**src/rtl/demux_1xn_stream_if.sv**
```systemverilog
// demux_1xn_stream_if: input stream, four output slots and lock status of the 1:4 packet demux
interface demux_1xn_stream_if #(
    parameter int BUS_WIDTH = 5
);
    logic [BUS_WIDTH-1:0] D;
    logic [1:0]           sel;
    logic                 in_valid;
    logic                 in_last;
    logic                 in_ready;
    logic [BUS_WIDTH-1:0] Y0;
    logic [BUS_WIDTH-1:0] Y1;
    logic [BUS_WIDTH-1:0] Y2;
    logic [BUS_WIDTH-1:0] Y3;
    logic [3:0]           out_valid;
    logic [3:0]           out_last;
    logic [3:0]           out_ready;
    logic                 busy;
    logic [1:0]           cur_sel;

    modport master (
        output D, sel, in_valid, in_last, out_ready,
        input  in_ready, Y0, Y1, Y2, Y3, out_valid, out_last, busy, cur_sel
    );

    modport slave (
        input  D, sel, in_valid, in_last, out_ready,
        output in_ready, Y0, Y1, Y2, Y3, out_valid, out_last, busy, cur_sel
    );
endinterface

```
**src/rtl/demux_1xn_stream.sv**
```systemverilog
// demux_1xn_stream: steers whole packets from one input stream into one of four registered output slots
module demux_1xn_stream #(
    parameter int BUS_WIDTH = 5
) (
    input logic               clk,
    input logic               rst_n,
    demux_1xn_stream_if.slave bus
);
    typedef enum logic {IDLE, LOCKED} state_t;
    state_t               state, state_nxt;
    logic [1:0]           tgt;
    logic [1:0]           cur_sel;
    logic                 in_ready;
    logic                 accept;
    logic [BUS_WIDTH-1:0] y [4];
    logic [3:0]           out_valid;
    logic [3:0]           out_last;

    // target channel comes from sel only on a packet's first beat; only that slot gates in_ready
    always_comb begin
        tgt       = (state == LOCKED) ? cur_sel : bus.sel;
        in_ready  = ~out_valid[tgt] | bus.out_ready[tgt];
        accept    = bus.in_valid & in_ready;
        state_nxt = accept ? (bus.in_last ? IDLE : LOCKED) : state;
    end

    // packet lock: remember the channel when a multi-beat packet starts
    always_ff @(posedge clk or negedge rst_n) begin
        if (!rst_n) begin
            state   <= IDLE;
            cur_sel <= '0;
        end else begin
            state <= state_nxt;
            if (accept && state == IDLE && !bus.in_last) cur_sel <= bus.sel;
        end
    end

    // one-entry slot per channel: load wins over drain, drain leaves data and last untouched
    always_ff @(posedge clk or negedge rst_n) begin
        if (!rst_n) begin
            out_valid <= '0;
            out_last  <= '0;
            for (int k = 0; k < 4; k++) y[k] <= '0;
        end else begin
            for (int k = 0; k < 4; k++) begin
                if (accept && tgt == 2'(k)) begin
                    y[k]         <= bus.D;
                    out_last[k]  <= bus.in_last;
                    out_valid[k] <= 1'b1;
                end else if (bus.out_ready[k]) begin
                    out_valid[k] <= 1'b0;
                end
            end
        end
    end

    assign bus.in_ready  = in_ready;
    assign bus.Y0        = y[0];
    assign bus.Y1        = y[1];
    assign bus.Y2        = y[2];
    assign bus.Y3        = y[3];
    assign bus.out_valid = out_valid;
    assign bus.out_last  = out_last;
    assign bus.busy      = (state == LOCKED);
    assign bus.cur_sel   = cur_sel;
endmodule

```
**src/flat_wrapper.sv**
```systemverilog
// flat-port wrapper written by rule: the top's interface ports become plain ports
module demux_1xn_stream_flat 
#(
    parameter int BUS_WIDTH = 5
)
  (clk, rst_n, bus_D, bus_sel, bus_in_valid, bus_in_last, bus_out_ready, bus_in_ready, bus_Y0, bus_Y1, bus_Y2, bus_Y3, bus_out_valid, bus_out_last, bus_busy, bus_cur_sel);
  demux_1xn_stream_if #(.BUS_WIDTH(BUS_WIDTH)) bus_i ();
  input logic clk;
  input logic rst_n;
  input wire logic [$bits(bus_i.D)-1:0] bus_D;
  input wire logic [$bits(bus_i.sel)-1:0] bus_sel;
  input wire logic [$bits(bus_i.in_valid)-1:0] bus_in_valid;
  input wire logic [$bits(bus_i.in_last)-1:0] bus_in_last;
  input wire logic [$bits(bus_i.out_ready)-1:0] bus_out_ready;
  output wire logic [$bits(bus_i.in_ready)-1:0] bus_in_ready;
  output wire logic [$bits(bus_i.Y0)-1:0] bus_Y0;
  output wire logic [$bits(bus_i.Y1)-1:0] bus_Y1;
  output wire logic [$bits(bus_i.Y2)-1:0] bus_Y2;
  output wire logic [$bits(bus_i.Y3)-1:0] bus_Y3;
  output wire logic [$bits(bus_i.out_valid)-1:0] bus_out_valid;
  output wire logic [$bits(bus_i.out_last)-1:0] bus_out_last;
  output wire logic [$bits(bus_i.busy)-1:0] bus_busy;
  output wire logic [$bits(bus_i.cur_sel)-1:0] bus_cur_sel;
  assign bus_i.D = bus_D;
  assign bus_i.sel = bus_sel;
  assign bus_i.in_valid = bus_in_valid;
  assign bus_i.in_last = bus_in_last;
  assign bus_i.out_ready = bus_out_ready;
  assign bus_in_ready = bus_i.in_ready;
  assign bus_Y0 = bus_i.Y0;
  assign bus_Y1 = bus_i.Y1;
  assign bus_Y2 = bus_i.Y2;
  assign bus_Y3 = bus_i.Y3;
  assign bus_out_valid = bus_i.out_valid;
  assign bus_out_last = bus_i.out_last;
  assign bus_busy = bus_i.busy;
  assign bus_cur_sel = bus_i.cur_sel;
  demux_1xn_stream #(.BUS_WIDTH(BUS_WIDTH)) u_core (.clk(clk), .rst_n(rst_n), .bus(bus_i));
endmodule
```
**config.mk**
```make
export PLATFORM = asap7
export DESIGN_NAME = demux_1xn_stream_flat
export DESIGN_NICKNAME = d
export VERILOG_FILES = /design/src/rtl/demux_1xn_stream_if.sv /design/src/rtl/demux_1xn_stream.sv /design/src/flat_wrapper.sv
export SDC_FILE = /design/constraint.sdc
export NUM_CORES = 1
export LEC_CHECK = 0
export ABC_AREA = 1
export BUFFER_PORTS_ARGS = -buffer_cell BUFx2_ASAP7_75t_R
export CAP_MARGIN = 10
export CORE_MARGIN = 1.5
export CORE_UTILIZATION = 35
export CORNER = TC
export CTS_BUF_LIST = BUFx4_ASAP7_75t_R BUFx8_ASAP7_75t_R BUFx16f_ASAP7_75t_R
export DETAILED_ROUTE_END_ITERATION = 8
export GPL_TIMING_DRIVEN = 0
export SETUP_SLACK_MARGIN = 20.0
export SLEW_MARGIN = 20
export SYNTH_ARGS = -nofsm -noshare
export SYNTH_HDL_FRONTEND = slang
export SYNTH_SLANG_ARGS = --single-unit
```
**constraint.sdc**
```tcl
# times in ps, capacitances in fF
create_clock -name clk -period 550 [get_ports clk]
set_input_delay 110 -clock clk [delete_from_list [all_inputs] [get_ports clk]]
set_output_delay 110 -clock clk [all_outputs]
set_load 2 [all_outputs]
```
# [Word-level counts from Yosys, hierarchy flattened]
# Cells that the tools add are included.
[word_totals] word_cells=48 out_inout_bits=32 reg_bits=31 input_bits=15
[op_classes] magnitude_cmp=1 n_bitwise=4 n_reduce_logical=12 n_eq_ne=3 muxes=14
[op_table] operator="$mux 1" count=11
[op_table] operator="$reduce_bool 2->1" count=4
[op_table] operator="$logic_and 1x1->1" count=6
[op_table] operator="$bmux 1 s2" count=2
[op_table] operator="$eq 2x2->1 const B" count=2
[op_table] operator="$lt 2x3->1 const B" count=1
[op_table] operator="$eq 2x1->1 const B" count=1
[op_table] operator="$logic_not 2->1" count=1
[op_table] operator="$mux 2" count=1
[op_table] operator="$not 1->1" count=2
[op_table] operator="$and 1x1->1" count=1
[op_table] operator="$logic_not 1->1" count=1
[op_table] operator="$or 1x1->1" count=1

# [Logic depth before layout (Yosys ltp)]
# Gate-level depths: netlist of run 1.
[depth] word_depth=8 ltp_mapped=11 depth_no_buf=8

# [Least setup slack after synthesis of run 1]
# OpenSTA, ideal clock, no wires.
[synth_path] path_kind="in2out" from="in bus_sel[0]" to="out bus_in_ready" required_ps=440.0 stages=6 t_arrival_ps=235.0 setup_slack_ps=205.0 cell_sequence="BUFx2 -> AND2x2 -> OAI21x1 -> AOI21x1 -> NOR2x1 -> NAND2x1"
[synth_via] elab_chain_cells=5 word_cells_on_any_way=7 classes_between="5 x mux; 2 x bitwise"
[synth_rtl] item="start: declaration" line="flat_wrapper.sv:11" rtl="input wire logic [$bits(bus_i.sel)-1:0] bus_sel;"
[synth_rtl] item="$mux 2 (*)" line="demux_1xn_stream.sv:21" rtl="tgt = (state == LOCKED) ? cur_sel : bus.sel;"
[synth_rtl] item="$bmux 1 s2" line="demux_1xn_stream.sv:22" rtl="in_ready = ~out_valid[tgt] | bus.out_ready[tgt];"
[synth_rtl] item="$mux 1 (implied by the code)" line="demux_1xn_stream.sv:22"
[synth_rtl] item="$not 1->1" line="demux_1xn_stream.sv:22"
[synth_rtl] item="$or 1x1->1 (*)" line="demux_1xn_stream.sv:22"
[synth_rtl] item="end: declaration" line="flat_wrapper.sv:15" rtl="output wire logic [$bits(bus_i.in_ready)-1:0] bus_in_ready;"
# Every way passes the cells marked *; elsewhere a longest branch is shown, timed or not. The select of a mux whose other input is x is not followed.

# [Worst setup path after layout of run 1]
[layout_path] from="reg u_core.state (netlist: u_core.bus.busy)" to="out bus_in_ready"
[layout_via] elab_chain_cells=5 word_cells_on_any_way=7 classes_between="5 x mux; 2 x bitwise"
[layout_rtl] item="start: declaration" line="demux_1xn_stream.sv:10" rtl="state_t state, state_nxt;"
[layout_rtl] item="start signal: assignment" line="demux_1xn_stream.sv:33" rtl="state <= state_nxt;"
[layout_rtl] item="$mux 2 (*)" line="demux_1xn_stream.sv:21"
[layout_rtl] item="$bmux 1 s2" line="demux_1xn_stream.sv:22"
[layout_rtl] item="$mux 1 (implied by the code)" line="demux_1xn_stream.sv:22"
[layout_rtl] item="$not 1->1" line="demux_1xn_stream.sv:22"
[layout_rtl] item="$or 1x1->1 (*)" line="demux_1xn_stream.sv:22"
# Marks and branches as above.

==> impl_results.md, run 1 <==
- Clock tree root buffer cell: BUFx4_ASAP7_75t_R
- H-tree depth reported by CTS: 2
- Area added between synthesis and finish: 22.6%
- Clock Skew: 3.33 ps
- Number of synthesized register bits: 31
- M3 Usage GRT: 9.84%
- Unrepaired setup endpoints after global routing: no
- First-pass GRT wire length: 1010 µm
- Die X-Extent: 12.3 µm
- Relative contribution of combinational cells to total power: approximately three fifths
- Internal: 216 µW
- Post-Place Cell Area: 36.7 µm²
- Achievable Freq: 2390 MHz
- Detail Placement HPWL: 487 µm
- Share of the yosys chip area belonging to registers: about two fifths
- Combinational family with the most area after synthesis: simple AND/OR/NAND/NOR gates
- Overall fraction of global-route tracks in use: 5.21%
- Total M4 wirelength after detailed routing: about 46 µm
- Cell leakage power: 0.0224 µW
- Vias per inst: 5.55
- Number of buffers created by CTS: 5
- Clock-pin slew on the worst setup and hold paths: around 21 ps
- Final min period: 418 ps
- Worst Path Max Fanout: 8
- Register share of total power: 28.8%
- Endpoint required time on the critical path: 440 ps
- First-pass DRT Iterations: 3
- Most common cell after layout, fill and taps aside: BUFx2_ASAP7_75t_R
- Max Transition Viols Final: 0
- Syn. warnings: 1
- Number of DRC markers after the initial detailed-route iteration: 56
- Gate count of the mapped netlist: 220
- Post-route standard cell area excluding fillers: 37.5 µm²
- Arr. time, crit path: a little over 300 ps
- Count of hold buffers inserted by post-cts repair: 0
- Netlist cell types: 15
- Fraction of the mapped netlist area in adder cells: 0%
- Final #Nets: 311
- Via count of the first global-routing pass: roughly 2,000
- Clock tree from TritonCTS: done
- Type of the worst min-delay path: flop to flop
- Antenna diode instance count: 0
- Switch share: 47.7%
- Initial Utilization: between 30 and 40%
- Sinks on the clock net: 31
- Pin slew with the least headroom to its limit: 140 ps
- Routability cong.: 0.514
- Average wire length per cell after detail routing: roughly 1.7 µm
- Setup crit end kind: output port
- Max-slew headroom at the worst pin: 56.1%
- Detailed-route wire length: just over 600 µm
- Wire length on M2: approximately 270 µm
- Area share of and/or/nand/nor cells after synthesis: 26.8%
- Count of instances resized after the clock tree is built: 0
- Reported net switching power: 198 µW
- DR WL M3: 285 µm
- Leading cell types in the layout, fill and taps excluded: 46 x BUFx2_ASAP7_75t_R, 41 x OAI21x1_ASAP7_75t_R, 40 x INVx1_ASAP7_75t_R, 34 x NAND2x1_ASAP7_75t_R
- Max-cap viol count: 0
- M4 Usage GRT: under 10%
- Hold_ws: 65.9 ps
- Final global-route overflow total: 0
- Clock power share: 11.1%
- Peak supply drop: 0.00223 V
- Period utilisation layout: about three quarters
- Area fraction in compound gates after synthesis: 22.1%
- Antenna-violating nets left: 0
- Port-buffer cells: 39
- Maximum count of clock buffers along a single path: 2
- Number of primary I/O pins: 47
- M2 track demand over resource: between 10% and 20%
- Mapped Area: between 30 and 40 µm²
- Vias: 2,024
- Avg Cell Area, Syn: 0.139 µm²
- Critical path startpoint category: flop
- Floorplan core area: 85.3 µm²
- Fin. Hold Viols: 0
- # setup viols final: 0
- Final-layout setup total negative slack: 0 ps
- Power per standard cell area: 11,000 nW/µm²
- Fraction of final layout cells sized beyond drive strength 1: 22.9%
- Critical path type: flop to output port
- Drt drc: 0
- Post CTS Setup Buffer Count: 0
- Share of the synthesized netlist area taken by xor and xnor gates: 0%
- Insertion delay of the later-clocked pin in the worst-skew pair: 54 ps
- Busiest layer in global routing: M2
- Final non-filler cell total: 365
- Die ar.: 152 µm²
- Largest net degree at the start of global routing: 32
- Chip height: ~12 µm
- Design Power: 414 µW
- Cell count after placement: 357
- Internal reg-to-reg setup slack: 222 ps
- Number of rows created at floorplan: 34
- Result of the run: complete, no violations
stage by stage:
step,util [%],setup WS (ps)
5_1_grt,44.0,117
3_5_place_dp,43.1,152
4_1_cts,44.0,130
3_3_place_gp,43.1,153
2_1_floorplan,-,205
6_report,44.0,132
sequential cells by signal (all words and copies together), names as in the netlist:
| name | flops |
|---|---|
| u_core.bus.Y0 | 5 |
| u_core.bus.Y1 | 5 |
| u_core.bus.Y2 | 5 |
| u_core.bus.Y3 | 5 |
| u_core.bus.busy | 1 |
| u_core.bus.cur_sel | 2 |
| u_core.bus.out_last | 4 |
| u_core.bus.out_valid | 4 |
area by class of cell:
cell class | count | area, µm²
Fill cell | 506 | 47.8
Multi-Input combinational cell | 129 | 15.0
Buffer | 14 | 1.76
Clock inverter | 1 | 0.0583
Timing Repair Buffer | 39 | 2.84
Tap cell | 68 | 1.98
Tie cell | 31 | 1.36
Clock buffer | 7 | 0.714
Sequential cell | 31 | 11.8
Inverter | 45 | 2.07
cell usage after synthesis, drive strengths merged:
library cell	count	area [µm²]
INV	45	2.07
OAI21	41	4.78
NAND2	34	2.97
DFFASRHQN	31	11.8
NAND3	26	4.17
BUF	14	1.76
AOI21	12	1.40
NOR2	10	0.875
OAI22	4	0.583
AND2	2	0.175
TIEHI	1	0.0437
critical path: stages, from the launching register on:
cell                     delay [ps]
DFFASRHQNx1_ASAP7_75t_R          61
BUFx6f_ASAP7_75t_R               26
OAI21x1_ASAP7_75t_R              53
INVx4_ASAP7_75t_R                27
AOI21x1_ASAP7_75t_R              21
NOR2x1_ASAP7_75t_R               19
NAND2x1_ASAP7_75t_R              18
BUFx2_ASAP7_75t_R                23
power groups by stage:
| stage | sequential [µW] | combinational, µW | clock [µW] |
|---|---|---|---|
| after floorplan | 120 | 197 | 0 |
| after global placement | 121 | 251 | 0 |
| after detailed placement | 121 | 252 | 0 |
| after CTS | 119 | 253 | 46.8 |
| after global routing | 121 | 264 | 48.7 |
| final | 119 | 249 | 46.0 |
per-layer routing:
metal  up-vias  part of all wire [%]
M1         807                     -
M2        1124                    43
M3          66                    46
M4          27                   7.4
M5           0                   2.7
M6           0                     0
M7           -                     0
cell families (layout without fill, tap and decap cells):
kind of cell           count (synthesis)  count (layout)
and+or+nand+nor                       72              72
AOI/OAI and AO/OA                     57              57
buffers and inverters                 59             106
DFF                                   31              31
other                                  1              31
final timing paths:
path,startpoint,to,depth (start not counted)
min in group asynchronous,rst_n,u_core.bus.Y0[2]$_DFFE_PN0P_,1
max in group asynchronous,rst_n,u_core.bus.out_valid[2]$_DFFE_PN0P_,1
max reg2reg,u_core.bus.busy$_DFFE_PN0P_,u_core.bus.out_last[2]$_DFFE_PN0P_,9
max,u_core.bus.busy$_DFFE_PN0P_,bus_in_ready,7
min,u_core.bus.Y2[1]$_DFFE_PN0P_,u_core.bus.Y2[1]$_DFFE_PN0P_,3
min reg2reg,u_core.bus.Y2[1]$_DFFE_PN0P_,u_core.bus.Y2[1]$_DFFE_PN0P_,3
No activity file was read; power rests on OpenSTA's default activity.
==> run 2: changes to the inputs <==
ABC_AREA = 0   (was 1)
clock period = 411 ps   (was 550 ps; I/O delays follow)
==> impl_results.md, run 2 <==
- Avg Cell Area, Syn: approximately 0.15 µm²
- Cell leakage power: 0.0197 µW
- Clock tree from TritonCTS: done
- Chip height: 11.0 µm
- Maximum count of clock buffers along a single path: 2
- Via count of the first global-routing pass: between 1,000 and 1,500
- Detail Placement HPWL: roughly 350 µm
- Setup crit end kind: output port
- Largest net degree at the start of global routing: 32
- Initial Utilization: 35.8%
- Largest cells by area after synthesis: DFFASRHQNx1_ASAP7_75t_R 53%, OA21x2_ASAP7_75t_R 11%, NAND2x1_ASAP7_75t_R 9.8%
- Final #Nets: 249
- Antenna-violating nets left: 0
- Most common cell after layout, fill and taps aside: BUFx2_ASAP7_75t_R
- Clock-pin slew on the worst setup and hold paths: 20 ps
- Overall fraction of global-route tracks in use: 4.79%
- Critical path type: flop to output port
- Max Transition Viols Final: 0
- DR WL M3: 198 µm
- # fillers: 355
- Result of the run: complete, no violations
- Achievable Freq: 2740 MHz
- Final non-filler cell total: 292
- Area added between synthesis and finish: 31.9%
- Average wire length per cell after detail routing: 1.56 µm
- Max-cap viol count: 0
- Number of buffers created by CTS: 5
- Worst Path Max Fanout: 8
- Max-slew headroom at the worst pin: 56.2%
- Endpoint required time on the critical path: 329 ps
- Vias per inst: 5.44
- Number of rows created at floorplan: 29
- Total M4 wirelength after detailed routing: about 38 µm
- Type of the worst min-delay path: input port to flop
- Most frequently used cell type in the post-synthesis netlist: INVx1_ASAP7_75t_R
- Count of hold buffers inserted by post-cts repair: 0
- Netlist cell types: 19
- First-pass GRT wire length: 737 µm
- Period utilisation layout: 88.7%
- Wire length on M2: approximately 190 µm
- Cell count after placement: 285
- Unrepaired setup endpoints after global routing: no
- Count of instances resized after the clock tree is built: 0
- Insertion delay of the later-clocked pin in the worst-skew pair: 53 ps
- Share of the synthesized netlist area taken by xor and xnor gates: 0%
- Clock tree root buffer cell: BUFx4_ASAP7_75t_R
- Post CTS Setup Buffer Count: 0
- Floorplan core area: 62.2 µm²
- Leading cell types in the layout, fill and taps excluded: 46 x BUFx2_ASAP7_75t_R, 35 x INVx1_ASAP7_75t_R, 31 x DFFASRHQNx1_ASAP7_75t_R, 31 x TIEHIx1_ASAP7_75t_R, 25 x NAND2x1_ASAP7_75t_R
- Syn. warnings: 1
- Arr. time, crit path: 282 ps
- Peak supply drop: 0.00274 V
- Power per standard cell area: 16,000 nW/µm²
- Area fraction in compound gates after synthesis: 18.0%
- Area share of and/or/nand/nor cells after synthesis: 18.8%
- Share of the yosys chip area belonging to registers: 52.9%
- Final global-route overflow total: 0
- Port-buffer cells: between 40 and 50
- Mapped Area: about 22 µm²
- Pin slew with the least headroom to its limit: 140 ps
- Vias: 1,589
- Die X-Extent: 11.0 µm
- Sinks on the clock net: 31
- Fraction of the mapped netlist area in adder cells: 0%
- Critical path startpoint category: flop
- Routability cong.: 0.512
- Hold_ws: 37.7 ps
- Number of DRC markers after the initial detailed-route iteration: 21
- Share of synthesized flip-flops with an asynchronous set or reset: 100%
- Fraction of final layout cells sized beyond drive strength 1: 39.3%
- Antenna diode instance count: 0
- First-pass DRT Iterations: 2
- Number of primary I/O pins: 47
- Fin. Hold Viols: 0
- Primary FF master, synth: DFFASRHQNx1_ASAP7_75t_R
- Detailed-route wire length: 455 µm
- Clock Skew: 2.74 ps
- Number of synthesized register bits: 31
- # setup viols final: 0
- Combinational family with the most area after synthesis: simple AND/OR/NAND/NOR gates
- Drt drc: 0
- Cell type with the highest aggregate area in the netlist: DFFASRHQNx1_ASAP7_75t_R
- Die ar.: ~120 µm²
- H-tree depth reported by CTS: 2
- Most instantiated cells after synthesis: 35 x INVx1_ASAP7_75t_R, 31 x DFFASRHQNx1_ASAP7_75t_R, 25 x NAND2x1_ASAP7_75t_R
- Final-layout setup total negative slack: 0 ps
- Gate count of the mapped netlist: 151
- Top-area cell type share of the netlist area: 52.9%
- Final min period: 364 ps
==> run 2: cell types whose count changed in the layout (fill, tap and decap cells not counted), sizes merged, moves of 5 or more <==
cell   before  now
NAND2      34   26
OA21        0   24
AND4        0    5
AOI21      12    1
NOR2       10    1
INV        46   36
NAND3      26    2
OAI21      41    7
==> run 2: worst max-delay path: stages, from the launching register on <==
cell,delay (ps)
DFFASRHQNx1_ASAP7_75t_R,61
BUFx6f_ASAP7_75t_R,27
NAND2x2_ASAP7_75t_R,21
AOI211x1_ASAP7_75t_R,29
OAI21x1_ASAP7_75t_R,37
AND2x2_ASAP7_75t_R,30
BUFx2_ASAP7_75t_R,21
==> run 2: metal layers <==
layer | track usage (%) | vias to the layer above | share of wire (%)
M1 | - | 605 | -
M2 | 10.8 | 880 | 43
M3 | 8.21 | 74 | 44
M4 | 2.66 | 30 | 8.4
M5 | 1.97 | 0 | 5.1
M6 | 0 | 0 | 0
M7 | 0 | - | 0
==> run 2: area by class of cell <==
class	instances	area [µm²]	area share, %
flip-flops and latches	31	11.8	40.1
multi-input cells	79	8.18	27.9
repair buffers	46	3.35	11.4
well taps	58	1.69	5.77
inverters	35	1.53	5.22
tie cells	31	1.36	4.62
plain buffers	5	0.729	2.49
clock buffers	6	0.685	2.34
clock inverters	1	0.0583	0.199
==> run 2: worst paths after layout <==
| kind | startpoint | end | slack [ps] | cells after the start |
|---|---|---|---|---|
| hold / removal | bus_out_ready[2] | u_core.bus.out_valid[2]$_DFFE_PN0P_ | 38 | 2 |
| setup / recovery | u_core.bus.busy$_DFFE_PN0P_ | bus_in_ready | 47 | 6 |
| hold reg to reg | u_core.bus.out_valid[2]$_DFFE_PN0P_ | u_core.bus.out_valid[2]$_DFFE_PN0P_ | 57 | 1 |
| setup reg to reg | u_core.bus.busy$_DFFE_PN0P_ | u_core.bus.Y3[1]$_DFFE_PN0P_ | 128 | 7 |
| min in group asynchronous | rst_n | u_core.bus.Y0[1]$_DFFE_PN0P_ | 47 | 1 |
| max in group asynchronous | rst_n | u_core.bus.Y3[2]$_DFFE_PN0P_ | 331 | 1 |
==> run 2: kinds of logic (layout without fill, tap and decap cells) <==
group,count (synthesis),in the layout
flip-flops,31,31
AND/OR/NAND/NOR,42,42
buffers and inverters,40,93
other,1,31
AO/OA/AOI/OAI,37,37
==> run 2: report_power, final <==
part | switching [µW] | total, µW | leakage [µW] | internal [µW]
clock network | 29.0 | 59.6 | 0.000887 | 30.7
registers | 30.5 | 181 | 0.00572 | 151
logic | 111 | 228 | 0.0131 | 117
==> run 2: stage by stage <==
stage | util, % | worst slack, ps | total power (µW) | area [µm²]
after global routing | 47.2 | 35.3 | 491 | 29.3
after CTS | 47.2 | 46.2 | 475 | 29.3
after global placement | 46.0 | 88.3 | 414 | 28.6
final | 47.2 | 46.5 | 469 | 29.3
after floorplan | - | 134 | 346 | 23.5
after detailed placement | 46.0 | 88.2 | 415 | 28.6
==> run 3: changes to the inputs <==
RECOVER_POWER = 100   (was default)
==> impl_results.md, run 3 (synthesis results as in run 2) <==
- Result of the run: complete, no violations
- Destination of the worst hold path: u_core.bus.out_valid[2]$_DFFE_PN0P_
- Maximum count of clock buffers along a single path: 2
- Setup crit end kind: output port
- Antenna-violating nets left: 0
- First-pass GRT wire length: 737 µm
- Reported net switching power: 169 µW
- Sinks on the clock net: 31
- Cell-by-cell listing of the critical path: BUFx6f, NAND2x1, AOI211x1, OAI21x1, AND2x2, BUFx2
- Most common cell after layout, fill and taps aside: BUFx2_ASAP7_75t_R
- Peak supply drop: 0.00272 V
- Switch share: 36.6%
- Overall fraction of global-route tracks in use: 4.79%
- Chip height: around 11 µm
- Initial Utilization: 35.8%
- H-tree depth reported by CTS: 2
- Number of rows created at floorplan: 29
- Period utilisation layout: 92.7%
- Clock tree root buffer cell: BUFx4_ASAP7_75t_R
- Largest net degree at the start of global routing: 32
- Max-cap viol count: 0
- Unrepaired setup endpoints after global routing: no
- Antenna diode instance count: 0
- Power per standard cell area: 16,000 nW/µm²
- Cell with the largest stage delay on the worst path: DFFASRHQNx1_ASAP7_75t_R
- Number of primary I/O pins: 47
- Achievable Freq: 2630 MHz
- Post-route standard cell area excluding fillers: between 20 and 30 µm²
- Min-delay src: bus_out_ready[2]
- Internal reg-to-reg setup slack: 93 ps
- Post-Place Cell Area: 28.6 µm²
- Depth of the worst register-to-register path: 7
- Worst Path Max Fanout: 8
- Drt drc: 0
- Fin. Hold Viols: 0
- Insertion delay of the later-clocked pin in the worst-skew pair: 53 ps
- Area occupied by multi-input gates: 8.00 µm²
- Type of the worst min-delay path: input port to flop
- Internal: 292 µW
- Vias: 1,586
- Count of hold buffers inserted by post-cts repair: 0
- Crit path buf inv count: 2
- Clock-pin slew on the worst setup and hold paths: 20 ps
- Die X-Extent: around 11 µm
- Area added between synthesis and finish: 29.8%
- Clock power share: a little over an eighth
- Fraction of final layout cells sized beyond drive strength 1: 38.0%
- Final global-route overflow total: 0
- Floorplan core area: between 60 and 70 µm²
- Number of DRC markers after the initial detailed-route iteration: 33
- Clock tree from TritonCTS: done
- Endpoint required time on the critical path: 329 ps
- Max-slew headroom at the worst pin: about 57%
- Clock Skew: 2.74 ps
- Critical path type: flop to output port
- Via count of the first global-routing pass: 1,493
- Port-buffer cells: 46
- Relative contribution of combinational cells to total power: 47.8%
- Routability cong.: slightly above 0.5
- Max Transition Viols Final: 0
- Vias per inst: approximately 5.4
- Largest stage delay on the critical path: approximately 61 ps
- Count of instances resized after the clock tree is built: 0
- Post CTS Setup Buffer Count: 0
- First-pass DRT Iterations: 2
- Reg2reg start: u_core.bus.busy$_DFFE_PN0P_
- Final #Nets: 249
- Register share of total power: a little under 40%
- Worst Hold Depth: 2
- Detailed-route wire length: 456 µm
- Final-layout setup total negative slack: 0 ps
- Top cell family by delay on the critical path: compound AO/OA/AOI/OAI gates
- # fillers: roughly 360
- Detail Placement HPWL: ~350 µm
- Arr. time, crit path: around 300 ps
- # setup viols final: 0
- Number of buffers created by CTS: 5
- Die ar.: approximately 120 µm²
- FF+latch area: 11.8 µm²
- Cell leakage power: 0.0185 µW
- Critical path startpoint category: flop
- Pin slew with the least headroom to its limit: 139 ps
- Critical register-to-register path endpoint: u_core.bus.Y1[3]$_DFFE_PN0P_
- Leading cell types in the layout, fill and taps excluded: 50 x BUFx2_ASAP7_75t_R, 35 x INVx1_ASAP7_75t_R, 31 x DFFASRHQNx1_ASAP7_75t_R, 31 x TIEHIx1_ASAP7_75t_R, 26 x NAND2x1_ASAP7_75t_R
- Final min period: ~380 ps
- Average wire length per cell after detail routing: 1.56 µm
-- run 3: cell count changes in the layout (fill, tap and decap cells not counted) --
cell | before | now
OR2x2_ASAP7_75t_R | 0 | 1
OR2x6_ASAP7_75t_R | 1 | 0
OR4x2_ASAP7_75t_R | 4 | 2
NAND2x2_ASAP7_75t_R | 1 | 0
NAND2x1_ASAP7_75t_R | 25 | 26
BUFx2_ASAP7_75t_R | 46 | 50
OR4x1_ASAP7_75t_R | 0 | 2
BUFx6f_ASAP7_75t_R | 5 | 1
-- run 3: area by class of cell --
| class | instances | share of cell area, % |
|---|---|---|
| flip-flops and latches | 31 | 40.7 |
| inverters | 35 | 5.30 |
| clock buffers | 6 | 2.37 |
| tie cells | 31 | 4.70 |
| plain buffers | 5 | 1.52 |
| multi-input cells | 79 | 27.7 |
| clock inverters | 1 | 0.202 |
| repair buffers | 46 | 11.6 |
| well taps | 58 | 5.86 |
-- run 3: through the flow --
stage / hold WS [ps] / util, % / cells / setup WS [ps] / total power (µW)
final: 37.7 / 46.4 / 292 / 30.1 / 461
after global routing: 36.6 / 46.4 / 292 / 18.7 / 482
after global placement: 56.2 / 46.0 / 285 / 88.3 / 414
after detailed placement: 57.3 / 46.0 / 285 / 88.2 / 415
after CTS: 37.1 / 47.2 / 292 / 46.2 / 475
after floorplan: 54.8 / - / 181 / 134 / 346
-- run 3: worst max path at each step --
stage / from / to / slack [ps] / cells after the start
after floorplan: u_core.bus.busy$_DFFE_PN0P_ / bus_in_ready / 134 / 5
after global placement: bus_sel[0] / bus_in_ready / 88 / 6
after detailed placement: bus_sel[0] / bus_in_ready / 88 / 6
after CTS: u_core.bus.busy$_DFFE_PN0P_ / bus_in_ready / 46 / 6
after global routing: u_core.bus.busy$_DFFE_PN0P_ / bus_in_ready / 19 / 6
final: u_core.bus.busy$_DFFE_PN0P_ / bus_in_ready / 30 / 6
-- run 3: routing by layer --
metal	wire (µm)	up-vias	GRT usage, %
M1	-	605	-
M4	37	30	2.66
M5	23	0	1.97
M7	0	-	0
M6	0	0	0
M2	191	877	10.8
M3	202	74	8.21
-- run 3: power by group through the flow --
stage | registers, µW | clock network (µW) | logic [µW]
floorplan | 180 | 0 | 166
global placement | 184 | 0 | 230
detailed placement | 184 | 0 | 231
CTS | 182 | 61.2 | 232
global route | 184 | 64.1 | 234
finish | 181 | 59.7 | 220
